File: src/rtl/vga_timing_pkg.sv
// vga_timing_pkg: default 640x480@60 timing, derived totals/sync windows and shared types. Rev 1.0
`default_nettype none

package vga_timing_pkg;

  localparam int CNT_W = 10;
  localparam int CNT_MAX = (1 << CNT_W) - 1;

  localparam int DEF_H_ACTIVE = 640;
  localparam int DEF_H_FP     = 16;
  localparam int DEF_H_SYNC   = 96;
  localparam int DEF_H_BP     = 48;
  localparam int DEF_V_ACTIVE = 480;
  localparam int DEF_V_FP     = 10;
  localparam int DEF_V_SYNC   = 2;
  localparam int DEF_V_BP     = 33;

  localparam int DEF_H_TOTAL      = DEF_H_ACTIVE + DEF_H_FP + DEF_H_SYNC + DEF_H_BP;
  localparam int DEF_V_TOTAL      = DEF_V_ACTIVE + DEF_V_FP + DEF_V_SYNC + DEF_V_BP;
  localparam int DEF_H_SYNC_START = DEF_H_ACTIVE + DEF_H_FP;
  localparam int DEF_H_SYNC_END   = DEF_H_SYNC_START + DEF_H_SYNC;
  localparam int DEF_V_SYNC_START = DEF_V_ACTIVE + DEF_V_FP;
  localparam int DEF_V_SYNC_END   = DEF_V_SYNC_START + DEF_V_SYNC;

  typedef logic [CNT_W-1:0] cnt_t;

  typedef struct packed {
    logic hsync;
    logic vsync;
    logic valid;
    logic frame_start;
  } vga_flags_t;

  // Output state that corresponds to sitting on pixel (0,0)
  localparam vga_flags_t FLAGS_AT_ORIGIN = '{hsync: 1'b1, vsync: 1'b1, valid: 1'b1, frame_start: 1'b1};
  localparam vga_flags_t FLAGS_IDLE      = '{hsync: 1'b1, vsync: 1'b1, valid: 1'b0, frame_start: 1'b0};

endpackage

`default_nettype wire

File: src/rtl/vga_timing_gen_if.sv
// vga_timing_gen_if: pixel-enable input and raster position/sync outputs of the timing generator. Rev 1.0
`default_nettype none

interface vga_timing_gen_if;
  import vga_timing_pkg::*;

  logic pix_en;
  cnt_t h_cnt;
  cnt_t v_cnt;
  logic hsync;
  logic vsync;
  logic valid;
  logic frame_start;

  modport master (
    input  pix_en,
    output h_cnt, v_cnt, hsync, vsync, valid, frame_start
  );

  modport slave (
    output pix_en,
    input  h_cnt, v_cnt, hsync, vsync, valid, frame_start
  );

endinterface

`default_nettype wire

File: src/rtl/vga_axis_counter.sv
// vga_axis_counter: wrapping position counter with terminal-count flag and next-value window compares. Rev 1.0
`default_nettype none

module vga_axis_counter
  import vga_timing_pkg::*;
#(
  parameter int TOTAL      = DEF_H_TOTAL,
  parameter int ACTIVE     = DEF_H_ACTIVE,
  parameter int SYNC_START = DEF_H_SYNC_START,
  parameter int SYNC_END   = DEF_H_SYNC_END
) (
  input  logic clk,
  input  logic rst_n,
  input  logic en,
  output cnt_t cnt,
  output logic tc,
  output logic active_next,
  output logic sync_next
);

  localparam cnt_t LAST    = cnt_t'(TOTAL - 1);
  localparam cnt_t ACT_END = cnt_t'(ACTIVE);
  localparam cnt_t SYN_BEG = cnt_t'(SYNC_START);
  localparam cnt_t SYN_END = cnt_t'(SYNC_END);

  cnt_t cnt_next;

  assign tc = (cnt == LAST);

  always_comb begin
    cnt_next = cnt;
    if (en) begin
      cnt_next = tc ? '0 : cnt + 1'b1;
    end
  end

  // Compares look at the value the counter is about to take so registered flags line up with it
  assign active_next = (cnt_next < ACT_END);
  assign sync_next   = (cnt_next >= SYN_BEG) && (cnt_next < SYN_END);

  always_ff @(posedge clk or negedge rst_n) begin
    if (!rst_n) begin
      cnt <= '0;
    end else begin
      cnt <= cnt_next;
    end
  end

endmodule

`default_nettype wire

File: src/rtl/vga_timing_gen.sv
// vga_timing_gen: VGA raster counters with registered active-low syncs, valid and frame_start.
// Define VGA_SYNC_DELAY_EN to delay the flags one pixel behind h_cnt/v_cnt. Rev 1.0
`default_nettype none

module vga_timing_gen
  import vga_timing_pkg::*;
#(
  parameter int H_ACTIVE = DEF_H_ACTIVE,
  parameter int H_FP     = DEF_H_FP,
  parameter int H_SYNC   = DEF_H_SYNC,
  parameter int H_BP     = DEF_H_BP,
  parameter int V_ACTIVE = DEF_V_ACTIVE,
  parameter int V_FP     = DEF_V_FP,
  parameter int V_SYNC   = DEF_V_SYNC,
  parameter int V_BP     = DEF_V_BP
) (
  input  logic             clk,
  input  logic             rst_n,
  vga_timing_gen_if.master vga
);

  localparam int H_TOTAL = H_ACTIVE + H_FP + H_SYNC + H_BP;
  localparam int V_TOTAL = V_ACTIVE + V_FP + V_SYNC + V_BP;

  if ((H_TOTAL > CNT_MAX) || (V_TOTAL > CNT_MAX)) begin : g_param_check
    $error("vga_timing_gen: timing totals exceed the 10-bit counter range");
  end

  cnt_t       h_cnt;
  cnt_t       v_cnt;
  logic       h_tc, v_tc;
  logic       h_act_nxt, v_act_nxt;
  logic       h_sync_nxt, v_sync_nxt;
  vga_flags_t flags_d;
  vga_flags_t flags_q;
  vga_flags_t flags_out;

  vga_axis_counter #(
    .TOTAL      (H_TOTAL),
    .ACTIVE     (H_ACTIVE),
    .SYNC_START (H_ACTIVE + H_FP),
    .SYNC_END   (H_ACTIVE + H_FP + H_SYNC)
  ) u_h_axis (
    .clk         (clk),
    .rst_n       (rst_n),
    .en          (vga.pix_en),
    .cnt         (h_cnt),
    .tc          (h_tc),
    .active_next (h_act_nxt),
    .sync_next   (h_sync_nxt)
  );

  vga_axis_counter #(
    .TOTAL      (V_TOTAL),
    .ACTIVE     (V_ACTIVE),
    .SYNC_START (V_ACTIVE + V_FP),
    .SYNC_END   (V_ACTIVE + V_FP + V_SYNC)
  ) u_v_axis (
    .clk         (clk),
    .rst_n       (rst_n),
    .en          (vga.pix_en & h_tc),
    .cnt         (v_cnt),
    .tc          (v_tc),
    .active_next (v_act_nxt),
    .sync_next   (v_sync_nxt)
  );

  // flags_d is only captured on pix_en cycles, where "next is (0,0)" reduces to both terminal counts
  assign flags_d = '{hsync:       ~h_sync_nxt,
                     vsync:       ~v_sync_nxt,
                     valid:       h_act_nxt & v_act_nxt,
                     frame_start: h_tc & v_tc};

  always_ff @(posedge clk or negedge rst_n) begin
    if (!rst_n) begin
      flags_q <= FLAGS_AT_ORIGIN;
    end else if (vga.pix_en) begin
      flags_q <= flags_d;
    end
  end

`ifdef VGA_SYNC_DELAY_EN
  vga_flags_t flags_dly;

  always_ff @(posedge clk or negedge rst_n) begin
    if (!rst_n) begin
      flags_dly <= FLAGS_IDLE;
    end else if (vga.pix_en) begin
      flags_dly <= flags_q;
    end
  end

  assign flags_out = flags_dly;
`else
  assign flags_out = flags_q;
`endif

  assign vga.h_cnt       = h_cnt;
  assign vga.v_cnt       = v_cnt;
  assign vga.hsync       = flags_out.hsync;
  assign vga.vsync       = flags_out.vsync;
  assign vga.valid       = flags_out.valid;
  assign vga.frame_start = flags_out.frame_start;

endmodule

`default_nettype wire

File: src/flat_wrapper.sv
// flat-port wrapper written by rule: the top's interface ports become plain ports
module vga_timing_gen_flat import vga_timing_pkg::*;
#(
  parameter int H_ACTIVE = DEF_H_ACTIVE,
  parameter int H_FP     = DEF_H_FP,
  parameter int H_SYNC   = DEF_H_SYNC,
  parameter int H_BP     = DEF_H_BP,
  parameter int V_ACTIVE = DEF_V_ACTIVE,
  parameter int V_FP     = DEF_V_FP,
  parameter int V_SYNC   = DEF_V_SYNC,
  parameter int V_BP     = DEF_V_BP
)
  (clk, rst_n, vga_pix_en, vga_h_cnt, vga_v_cnt, vga_hsync, vga_vsync, vga_valid, vga_frame_start);
  vga_timing_gen_if vga_i ();
  input  logic clk;
  input  logic rst_n;
  input wire logic [$bits(vga_i.pix_en)-1:0] vga_pix_en;
  output wire logic [$bits(vga_i.h_cnt)-1:0] vga_h_cnt;
  output wire logic [$bits(vga_i.v_cnt)-1:0] vga_v_cnt;
  output wire logic [$bits(vga_i.hsync)-1:0] vga_hsync;
  output wire logic [$bits(vga_i.vsync)-1:0] vga_vsync;
  output wire logic [$bits(vga_i.valid)-1:0] vga_valid;
  output wire logic [$bits(vga_i.frame_start)-1:0] vga_frame_start;
  assign vga_i.pix_en = vga_pix_en;
  assign vga_h_cnt = vga_i.h_cnt;
  assign vga_v_cnt = vga_i.v_cnt;
  assign vga_hsync = vga_i.hsync;
  assign vga_vsync = vga_i.vsync;
  assign vga_valid = vga_i.valid;
  assign vga_frame_start = vga_i.frame_start;
  vga_timing_gen #(.H_ACTIVE(H_ACTIVE), .H_FP(H_FP), .H_SYNC(H_SYNC), .H_BP(H_BP), .V_ACTIVE(V_ACTIVE), .V_FP(V_FP), .V_SYNC(V_SYNC), .V_BP(V_BP)) u_core (.clk(clk), .rst_n(rst_n), .vga(vga_i));
endmodule
File: config.mk
export PLATFORM = asap7
export DESIGN_NAME = vga_timing_gen_flat
export DESIGN_NICKNAME = d
export VERILOG_FILES = /design/src/rtl/vga_timing_pkg.sv /design/src/rtl/vga_timing_gen_if.sv /design/src/rtl/vga_axis_counter.sv /design/src/rtl/vga_timing_gen.sv /design/src/flat_wrapper.sv
export SDC_FILE = /design/constraint.sdc
export NUM_CORES = 1
export LEC_CHECK = 0
export ABC_AREA = 1
export BUFFER_PORTS_ARGS = -buffer_cell BUFx3_ASAP7_75t_R
export CAP_MARGIN = 20
export CORE_UTILIZATION = 30
export CORNER = TC
export CTS_CLUSTER_DIAMETER = 8
export CTS_CLUSTER_SIZE = 10
export DETAILED_ROUTE_END_ITERATION = 10
export GPL_TIMING_DRIVEN = 0
export HOLD_SLACK_MARGIN = 10.0
export SETUP_SLACK_MARGIN = 15.0
export SKIP_LAST_GASP = 1
export SLEW_MARGIN = 30
export SYNTH_ARGS = -nofsm -noshare
export SYNTH_HDL_FRONTEND = slang
export SYNTH_SLANG_ARGS = --single-unit
File: constraint.sdc
# times in ps, capacitances in fF
create_clock -name clk -period 335 [get_ports clk]
set_input_delay 50.25 -clock clk [delete_from_list [all_inputs] [get_ports clk]]
set_output_delay 50.25 -clock clk [all_outputs]
set_load 2 [all_outputs]
==> reports/metrics.csv, run 1 <==
metric;value;unit
outcome;completed;
rsz0062_at_grt;false;
hold_path_class;in2reg;
relSlewSlack;0.7485;
cts.sinks;24;
fin_crit_sh;0.8998;
num-nets-final;245;
pin_count;27;
fin_crit;301.4;ps
rows;33;
r2r_setup_slack;34;ps
crit_type;reg2reg;
crit_chain;AND2x2, NAND3x2, NOR2x2, NAND2x2, OAI21x1, NAND3x2, NOR2x2, OAI21x1;
drive_gt1_frac;0.3402;
hp-start;vga_pix_en;
dp_hpwl;355;microns
numCtsBuffers;3;
htreeDepth;1;
netlist_area;25.65;sq um
areaGrowthSynthToFinish;21.66;%
setup_violations;0;
drt-total-wl;448;microns
cts_tree;built;
wl_m3;216;microns
arrival;338;ps
max_freq;3317;MHz
placed_area;30.76;sq um
syn_avg_cell_area;0.1371;sq um
die_y;11.25;microns
vdd_drop_max;2.769;mV
end_kind;register;
dr_wl_m4;26;microns
p_per_area;11920;nW/um^2
die_area;126.5;sq um
synth-seq-cells;24;
grt_usage;0.04470;
cts.path.max_buffers;2;
setup_tns;0;ps
cts.clk_slew.worst_paths;48;ps
hold_viol;0;
grt_max_degree;25;
drc;0;
drv_cap;0;
synthCells;187;
ant_nets;0;
vias;1568;
leakagePower;0.02474;uW
cpMaxStageDelayCell;DFFASRHQNx1;
synth.distinct_cells;32;
r2r_start;u_core.u_h_axis.cnt[7];
reg2reg_to;u_core.vga.valid;
min_path_cells;3;
clk_latency;53;ps
firstDrtPassIters;4;
worst_hold_slack;14.03;ps
cpPeakStageDelay;95;ps
min_to;u_core.vga.vsync;
cts.repair.resized;0;
ys_seq_area_frac;0.3547;
routed.top_layer;M5;
rr_worst_depth;8;
yosys_warnings;1;
grt_pass1_vias;1546;
wl_m2;191;microns
cp_max_fo;7;
core_area;81.79;sq um
grt_pass1_wl;715;microns
final_cell_area;31.20;sq um
cts_root_buf;BUFx2;
slew_violations;0;
routabilityCongestion;0.5337;
n_antenna_cell;0;
first_iter_violations;26;
worst_slew_pin_slew;80.49;ps
die_width;11.25;microns
start_kind;register;
finalClockSkew;6.415;ps
overflow;0;
crit_required;371;ps
via_per_inst;5.107;
wl_per_cell;1.459;microns
initial_utilization;0.3135;
io_buffer_count;25;
-- final cells by class --
cell class / instances / area [sq um]
buffer: 5 / 0.7436
clock buffer: 3 / 0.2187
clock inverter: 1 / 0.07290
fill: 433 / 50.59
inverter: 38 / 1.881
multi-input combinational: 119 / 13.88
sequential: 24 / 9.098
tap: 66 / 1.925
tie: 24 / 1.050
timing repair buffer: 27 / 2.333
-- logic make-up (layout without fill, tap and decap cells) --
| logic type | Yosys count | after routing | synth area share |
|---|---|---|---|
| flip-flops | 24 | 24 | 0.3547 |
| other | 1 | 24 | 0.001706 |
| AND/OR/NAND/NOR | 89 | 89 | 0.3974 |
| XOR/XNOR | 8 | 8 | 0.05003 |
| buffers and inverters | 43 | 74 | 0.1023 |
| AO/OA/AOI/OAI | 22 | 22 | 0.09380 |
-- metal layers --
metal | track usage | vias up
M7 | 0 | -
M6 | 0 | 0
M5 | 0.01408 | 0
M4 | 0.01485 | 15
M3 | 0.08838 | 46
M2 | 0.1007 | 865
M1 | - | 642
-- flip-flops by register name, summed over array words and instances (netlist names) --
register                count
u_core.u_h_axis.cnt        10
u_core.u_v_axis.cnt        10
u_core.vga.frame_start      1
u_core.vga.hsync            1
u_core.vga.valid            1
u_core.vga.vsync            1
-- cells in the mapped netlist --
cell type	count	area [sq um]
NOR3x2	1	0.2916
BUFx4f	1	0.1166
OR3x1	3	0.2624
AOI21x1	7	0.8165
INVx2	2	0.1166
BUFx6f	2	0.2916
OA21x2	1	0.1021
OA211x2	1	0.1166
OAI21x1	8	0.9331
TIEHIx1	1	0.04374
NOR2x2	9	1.312
AND2x4	1	0.1458
AND3x1	5	0.4374
AND4x1	1	0.1021
INVx3	1	0.07290
NAND2x1	22	1.925
XOR2x2	7	1.123
NAND3x1	6	0.9623
AND2x2	8	0.6998
NAND3x2	3	0.8748
XNOR2x2	1	0.1604
OR2x2	2	0.1750
BUFx12f	1	0.2624
DFFASRHQNx1	24	9.098
NAND2x2	7	1.021
AO21x1	5	0.4374
INVx5	1	0.1021
NOR3x1	2	0.3208
INVx1	33	1.443
INVx8	1	0.1458
NOR2x1	19	1.662
BUFx2	1	0.07290
-- timing repair --
item	in CTS	in global routing
hold buffers	1	1
setup buffers	0	0
hold endpoints to repair	23	4
-- cells in the final DEF (no fill, tap or decap), drive strengths merged, types with 8 or more instances in the layout --
cell type | synthesis | final
DFFASRHQN | 24 | 24
INV | 38 | 39
AND2 | 9 | 9
OAI21 | 8 | 8
NAND3 | 9 | 9
TIEHI | 1 | 24
BUF | 5 | 35
NAND2 | 29 | 29
NOR2 | 28 | 28
-- worst max-delay path: cells and delay by family, from the launching register on --
family / cells / cell delay [ps]
AOI/OAI and AO/OA: 2 / 35
and+or+nand+nor: 6 / 153
DFF: 1 / 95
-- power breakdown --
group          total (uW)  leakage [uW]  switching [uW]  internal (uW)
sequential            130       0.00429            28.0            102
combinational         202        0.0202             112           90.5
clock                39.5      0.000281            28.8           10.6
total                 372        0.0247             168            204
-- through the flow --
stage	setup slack, ps	utilization	total power [uW]	std cells
after detailed placement	34.04	0.3761	336.9	301
final	33.56	0.3815	371.9	307
after global placement	37.16	0.3761	335.0	301
after floorplan	54.59	-	289.6	210
after global routing	22.23	0.3815	386.8	307
after CTS	32.03	0.3806	376.2	306
-- worst max path at each step --
stage                             endpoint  slack [ps]  cells after the start                    from
after global routing      u_core.vga.valid          22                      8  u_core.u_h_axis.cnt[0]
after detailed placement  u_core.vga.valid          34                      8  u_core.u_h_axis.cnt[7]
after global placement    u_core.vga.valid          37                      8  u_core.u_h_axis.cnt[7]
after floorplan           u_core.vga.valid          55                      8  u_core.u_h_axis.cnt[7]
after CTS                 u_core.vga.valid          32                      8  u_core.u_h_axis.cnt[7]
final                     u_core.vga.valid          34                      8  u_core.u_h_axis.cnt[7]
No activity file was read; power rests on OpenSTA's default activity.
==> run 2, diff against run 1 <==
Settings changed: CTS_BUF_LIST set to BUFx4_ASAP7_75t_R.
==> run 2 against run 1 <==
Against the previous run:
- hold slack lost 2.8 ps
- clock power increased by 19%
- largest power group unchanged
- non-clock buffer count down 1
- routed wire length up 0.22%
- first-iteration DRC count did not move
- flip-flop and latch count did not move
==> reports/metrics.csv, run 2 (synthesized netlist as in run 1, its figures left out) <==
metric;value;unit
drive_gt1_frac;0.3375;
initial_utilization;0.3135;
p_comb_frac;0.532;
setup_tns;0;ps
fillers;431;
die_y;11.25;microns
vias;1564;
grt_pass1_wl;719;microns
cp-endpoint;u_core.vga.valid;
crit_type;reg2reg;
seqPwrFrac;0.345;
routabilityCongestion;0.5337;
io_buffer_count;25;
finalClockSkew;3.764;ps
rr_worst_depth;8;
max_freq;3357;MHz
end_kind;register;
layoutNonFillerInstCount;306;
rsz0062_at_grt;false;
arrival;337;ps
areaGrowthSynthToFinish;21.72;%
seq_area;9.098;sq um
num-nets-final;244;
place_inst;301;
cts.sinks;24;
cts.repair.resized;0;
die_width;11.25;microns
core_area;81.79;sq um
mostFrequentLayoutCell;INVx1;
switching_share;0.4448;
overflow;0;
dp_hpwl;355;microns
rows;33;
worst_hold_slack;11.27;ps
n_antenna_cell;0;
grt_max_degree;25;
fin_crit_sh;0.8893;
p_per_area;12170;nW/um^2
drt-total-wl;449;microns
drc;0;
hold_viol;0;
htreeDepth;1;
first_iter_violations;26;
firstDrtPassIters;4;
layout_common_cells;INVx1, BUFx3, DFFASRHQNx1, TIEHIx1, NAND2x1;
via_per_inst;5.111;
reg2reg_to;u_core.vga.valid;
clk_latency;56;ps
worst_slew_pin_slew;80.59;ps
slew_violations;0;
cts.path.max_buffers;2;
wl_per_cell;1.467;microns
fin_crit;297.9;ps
hold_path_class;in2async;
grt_usage;0.04492;
ant_nets;0;
start_kind;register;
cts_tree;built;
wl_m3;217;microns
grt_pass1_vias;1551;
relSlewSlack;0.7482;
vdd_drop_max;2.332;mV
die_area;126.5;sq um
dr_wl_m4;26;microns
drv_cap;0;
crit_required;374;ps
wl_m2;191;microns
clkPwrFrac;0.124;
numCtsBuffers;3;
cts_root_buf;BUFx4;
outcome;completed;
internal-power;210.9;uW
cp_max_fo;7;
cts.clk_slew.worst_paths;29;ps
power.switching;169.0;uW
r2r_setup_slack;37;ps
largestRegisters;u_core.u_h_axis.cnt x10, u_core.u_v_axis.cnt x10;
setup_violations;0;
pin_count;27;
multi_input_area;13.88;sq um
worstSetupStartpoint;u_core.u_h_axis.cnt[7];
r2r_start;u_core.u_h_axis.cnt[7];
leakagePower;0.02482;uW
-- run 2: critical path, cell delays in order (launching register included) --
cell and delay [ps]:
DFFASRHQNx1 91, AND2x2 41, NAND3x2 21, NOR2x2 27, NAND2x2 25, OAI21x1 20
NAND3x2 23, NOR2x2 18, OAI21x1 15
-- run 2: layout make-up --
| class | count | share of cell area |
|---|---|---|
| buffer | 5 | 0.02382 |
| clock buffer | 3 | 0.009808 |
| clock inverter | 1 | 0.002335 |
| inverter | 38 | 0.06025 |
| multi-input combinational | 119 | 0.4447 |
| sequential | 24 | 0.2915 |
| tap | 66 | 0.06165 |
| tie | 24 | 0.03363 |
| timing repair buffer | 26 | 0.07240 |
-- run 2: through the flow --
stage | setup slack [ps] | instance area [sq um] | power (uW) | util
final | 37.08 | 31.22 | 379.8 | 0.3816
after CTS | 35.29 | 31.22 | 383.8 | 0.3816
after global routing | 25.44 | 31.22 | 394.4 | 0.3816
after detailed placement | 34.04 | 30.76 | 336.9 | 0.3761
after global placement | 37.16 | 30.76 | 335.0 | 0.3761
after floorplan | 54.59 | 26.65 | 289.6 | -
-- run 2: worst min path at each step --
| stage | to | slack, ps | from |
|---|---|---|---|
| global route | u_core.u_v_axis.cnt[6] | 12 | rst_n |
| finish | u_core.u_v_axis.cnt[6] | 11 | rst_n |
| global placement | u_core.u_v_axis.cnt[6] | 62 | rst_n |
| CTS | u_core.u_v_axis.cnt[6] | 13 | rst_n |
| floorplan | u_core.vga.frame_start | 24 | rst_n |
| detailed placement | u_core.u_v_axis.cnt[6] | 63 | rst_n |
-- run 2: per-layer routing --
metal | track usage | up-vias | part of all wire
M1 | - | 640 | -
M2 | 0.1013 | 863 | 0.43
M3 | 0.08888 | 46 | 0.48
M4 | 0.01485 | 15 | 0.058
M5 | 0.01408 | 0 | 0.029
M6 | 0 | 0 | 0
M7 | 0 | - | 0
-- run 2: power groups by stage --
stage	clock network [uW]	logic [uW]	registers, uW
3_5_place_dp	0	203	134
2_1_floorplan	0	159	131
4_1_cts	48.5	204	131
3_3_place_gp	0	202	133
5_1_grt	50.5	212	132
6_report	47.0	202	131
-- run 2: timing repair --
item                                    4_1_cts  5_1_grt
endpoints found under the hold margin        22        0
setup buffers                                 0        0
endpoints found under the setup margin        0        0
hold buffers                                  1        0
==> run 3, diff against run 2 <==
==> constraint.sdc (replaced) <==
# times in ps, capacitances in fF
create_clock -name clk -period 335 [get_ports clk]
set_input_delay 67 -clock clk [delete_from_list [all_inputs] [get_ports clk]]
set_output_delay 67 -clock clk [all_outputs]
set_load 2 [all_outputs]
==> run 3 against run 2 <==
Against the previous run:
- cell area decreased by 0.23%
- via count fell by 0.26%
- worst setup slack is the same
- power is essentially flat
- critical path depth did not move
- register-to-register slack about the same
- global-route usage unchanged
- clock power is essentially flat
- sequential power is essentially flat
==> reports/metrics.csv, run 3 (synthesized netlist as in run 1, its figures left out) <==
metric;value;unit
fin_crit_sh;0.8893;
drc;0;
layout_common_cells;INVx1, BUFx3, DFFASRHQNx1, TIEHIx1, NAND2x1;
die_width;11.25;microns
hold_path_class;in2async;
cp_top_family;simple AND/OR/NAND/NOR gates;
grt_max_degree;25;
worst_slew_pin_slew;80.57;ps
worst-path-buf-inv;0;
finalClockSkew;3.764;ps
setup_tns;0;ps
grt_pass1_wl;719;microns
initial_utilization;0.3135;
crit_type;reg2reg;
dp_hpwl;355;microns
largestRegisters;u_core.u_h_axis.cnt x10, u_core.u_v_axis.cnt x10;
cts.path.max_buffers;2;
drt-total-wl;449;microns
crit_required;374;ps
finalWorstSetupSlack;37.08;ps
drv_cap;0;
hold_viol;0;
firstDrtPassIters;4;
pin_count;27;
cts_tree;built;
cts_setup_buffers;0;
vias;1560;
ant_nets;0;
core_area;81.79;sq um
wl_per_cell;1.472;microns
cts.sinks;24;
setup_violations;0;
grt_pass1_vias;1551;
hold_buffers;0;
cpMaxStageDelayCell;DFFASRHQNx1;
max_freq;3357;MHz
cts.repair.resized;0;
outcome;completed;
end_kind;register;
die_area;126.5;sq um
slew_violations;0;
grt_usage;0.04492;
arrival;337;ps
cp_max_fo;7;
relSlewSlack;0.7482;
clk_latency;56;ps
htreeDepth;1;
mostFrequentLayoutCell;INVx1;
overflow;0;
areaGrowthSynthToFinish;21.43;%
post-place-ws;34.04;ps
first_iter_violations;29;
vdd_drop_max;2.331;mV
num-nets-final;243;
io_buffer_count;25;
numCtsBuffers;3;
leakagePower;0.02475;uW
rsz0062_at_grt;false;
rows;33;
via_per_inst;5.115;
cts.clk_slew.worst_paths;29;ps
start_kind;register;
die_y;11.25;microns
crit_chain;AND2x2, NAND3x2, NOR2x2, NAND2x2, OAI21x1, NAND3x2, NOR2x2, OAI21x1;
fin_crit;297.9;ps
drive_gt1_frac;0.3347;
cpPeakStageDelay;91;ps
n_antenna_cell;0;
p_per_area;12190;nW/um^2
cts_root_buf;BUFx4;
routabilityCongestion;0.5337;
run 3: worst reg2reg max path, delay by kind of cell, from the launching register on:
| family | cells | stage delay (ps) |
|---|---|---|
| compound gates | 2 | 35 |
| flops | 1 | 91 |
| simple gates | 6 | 156 |
run 3: final cells by class:
cell class,count,area (sq um)
clock inverter,1,0.07290
fill,431,50.65
timing repair buffer,25,2.187
tie,24,1.050
tap,66,1.925
sequential,24,9.098
clock buffer,3,0.3062
inverter,38,1.881
multi-input combinational,119,13.88
buffer,5,0.7436
run 3: metrics by stage:
step | cell area [sq um] | util | hold WS, ps | instances | total power, uW
final | 31.14 | 0.3807 | 12.46 | 305 | 379.6
after global routing | 31.14 | 0.3807 | 13.23 | 305 | 394.2
after CTS | 31.14 | 0.3807 | 14.15 | 305 | 383.6
after detailed placement | 30.76 | 0.3761 | 69.63 | 301 | 336.9
after global placement | 30.76 | 0.3761 | 68.89 | 301 | 335.0
after floorplan | 26.65 | - | 40.33 | 210 | 289.6
run 3: report_power, final:
| group | internal [uW] | switching (uW) | leakage [uW] |
|---|---|---|---|
| sequential | 103 | 28.0 | 0.00429 |
| combinational | 90.2 | 112 | 0.0200 |
| clock | 17.7 | 29.4 | 0.000435 |
| total | 211 | 169 | 0.0248 |
run 3: worst paths after layout:
path	from	endpoint	slack [ps]	cells after the start
worst max register to register	u_core.u_h_axis.cnt[7]	u_core.vga.valid	37	8
max in group asynchronous	rst_n	u_core.vga.frame_start	274	1
worst min-delay path	rst_n	u_core.u_v_axis.cnt[6]	12	1
worst max-delay path	u_core.u_h_axis.cnt[7]	u_core.vga.valid	37	8
min in group clk	vga_pix_en	u_core.vga.vsync	33	3
worst min register to register	u_core.vga.hsync	u_core.vga.hsync	68	3
run 3: metal layers:
| layer | up-vias | routed length [microns] | track usage | share of wire |
|---|---|---|---|---|
| M7 | - | 0 | 0 | 0 |
| M3 | 46 | 217 | 0.08888 | 0.48 |
| M1 | 638 | - | - | - |
| M6 | 0 | 0 | 0 | 0 |
| M2 | 861 | 191 | 0.1013 | 0.43 |
| M4 | 15 | 26 | 0.01485 | 0.058 |
| M5 | 0 | 13 | 0.01408 | 0.029 |
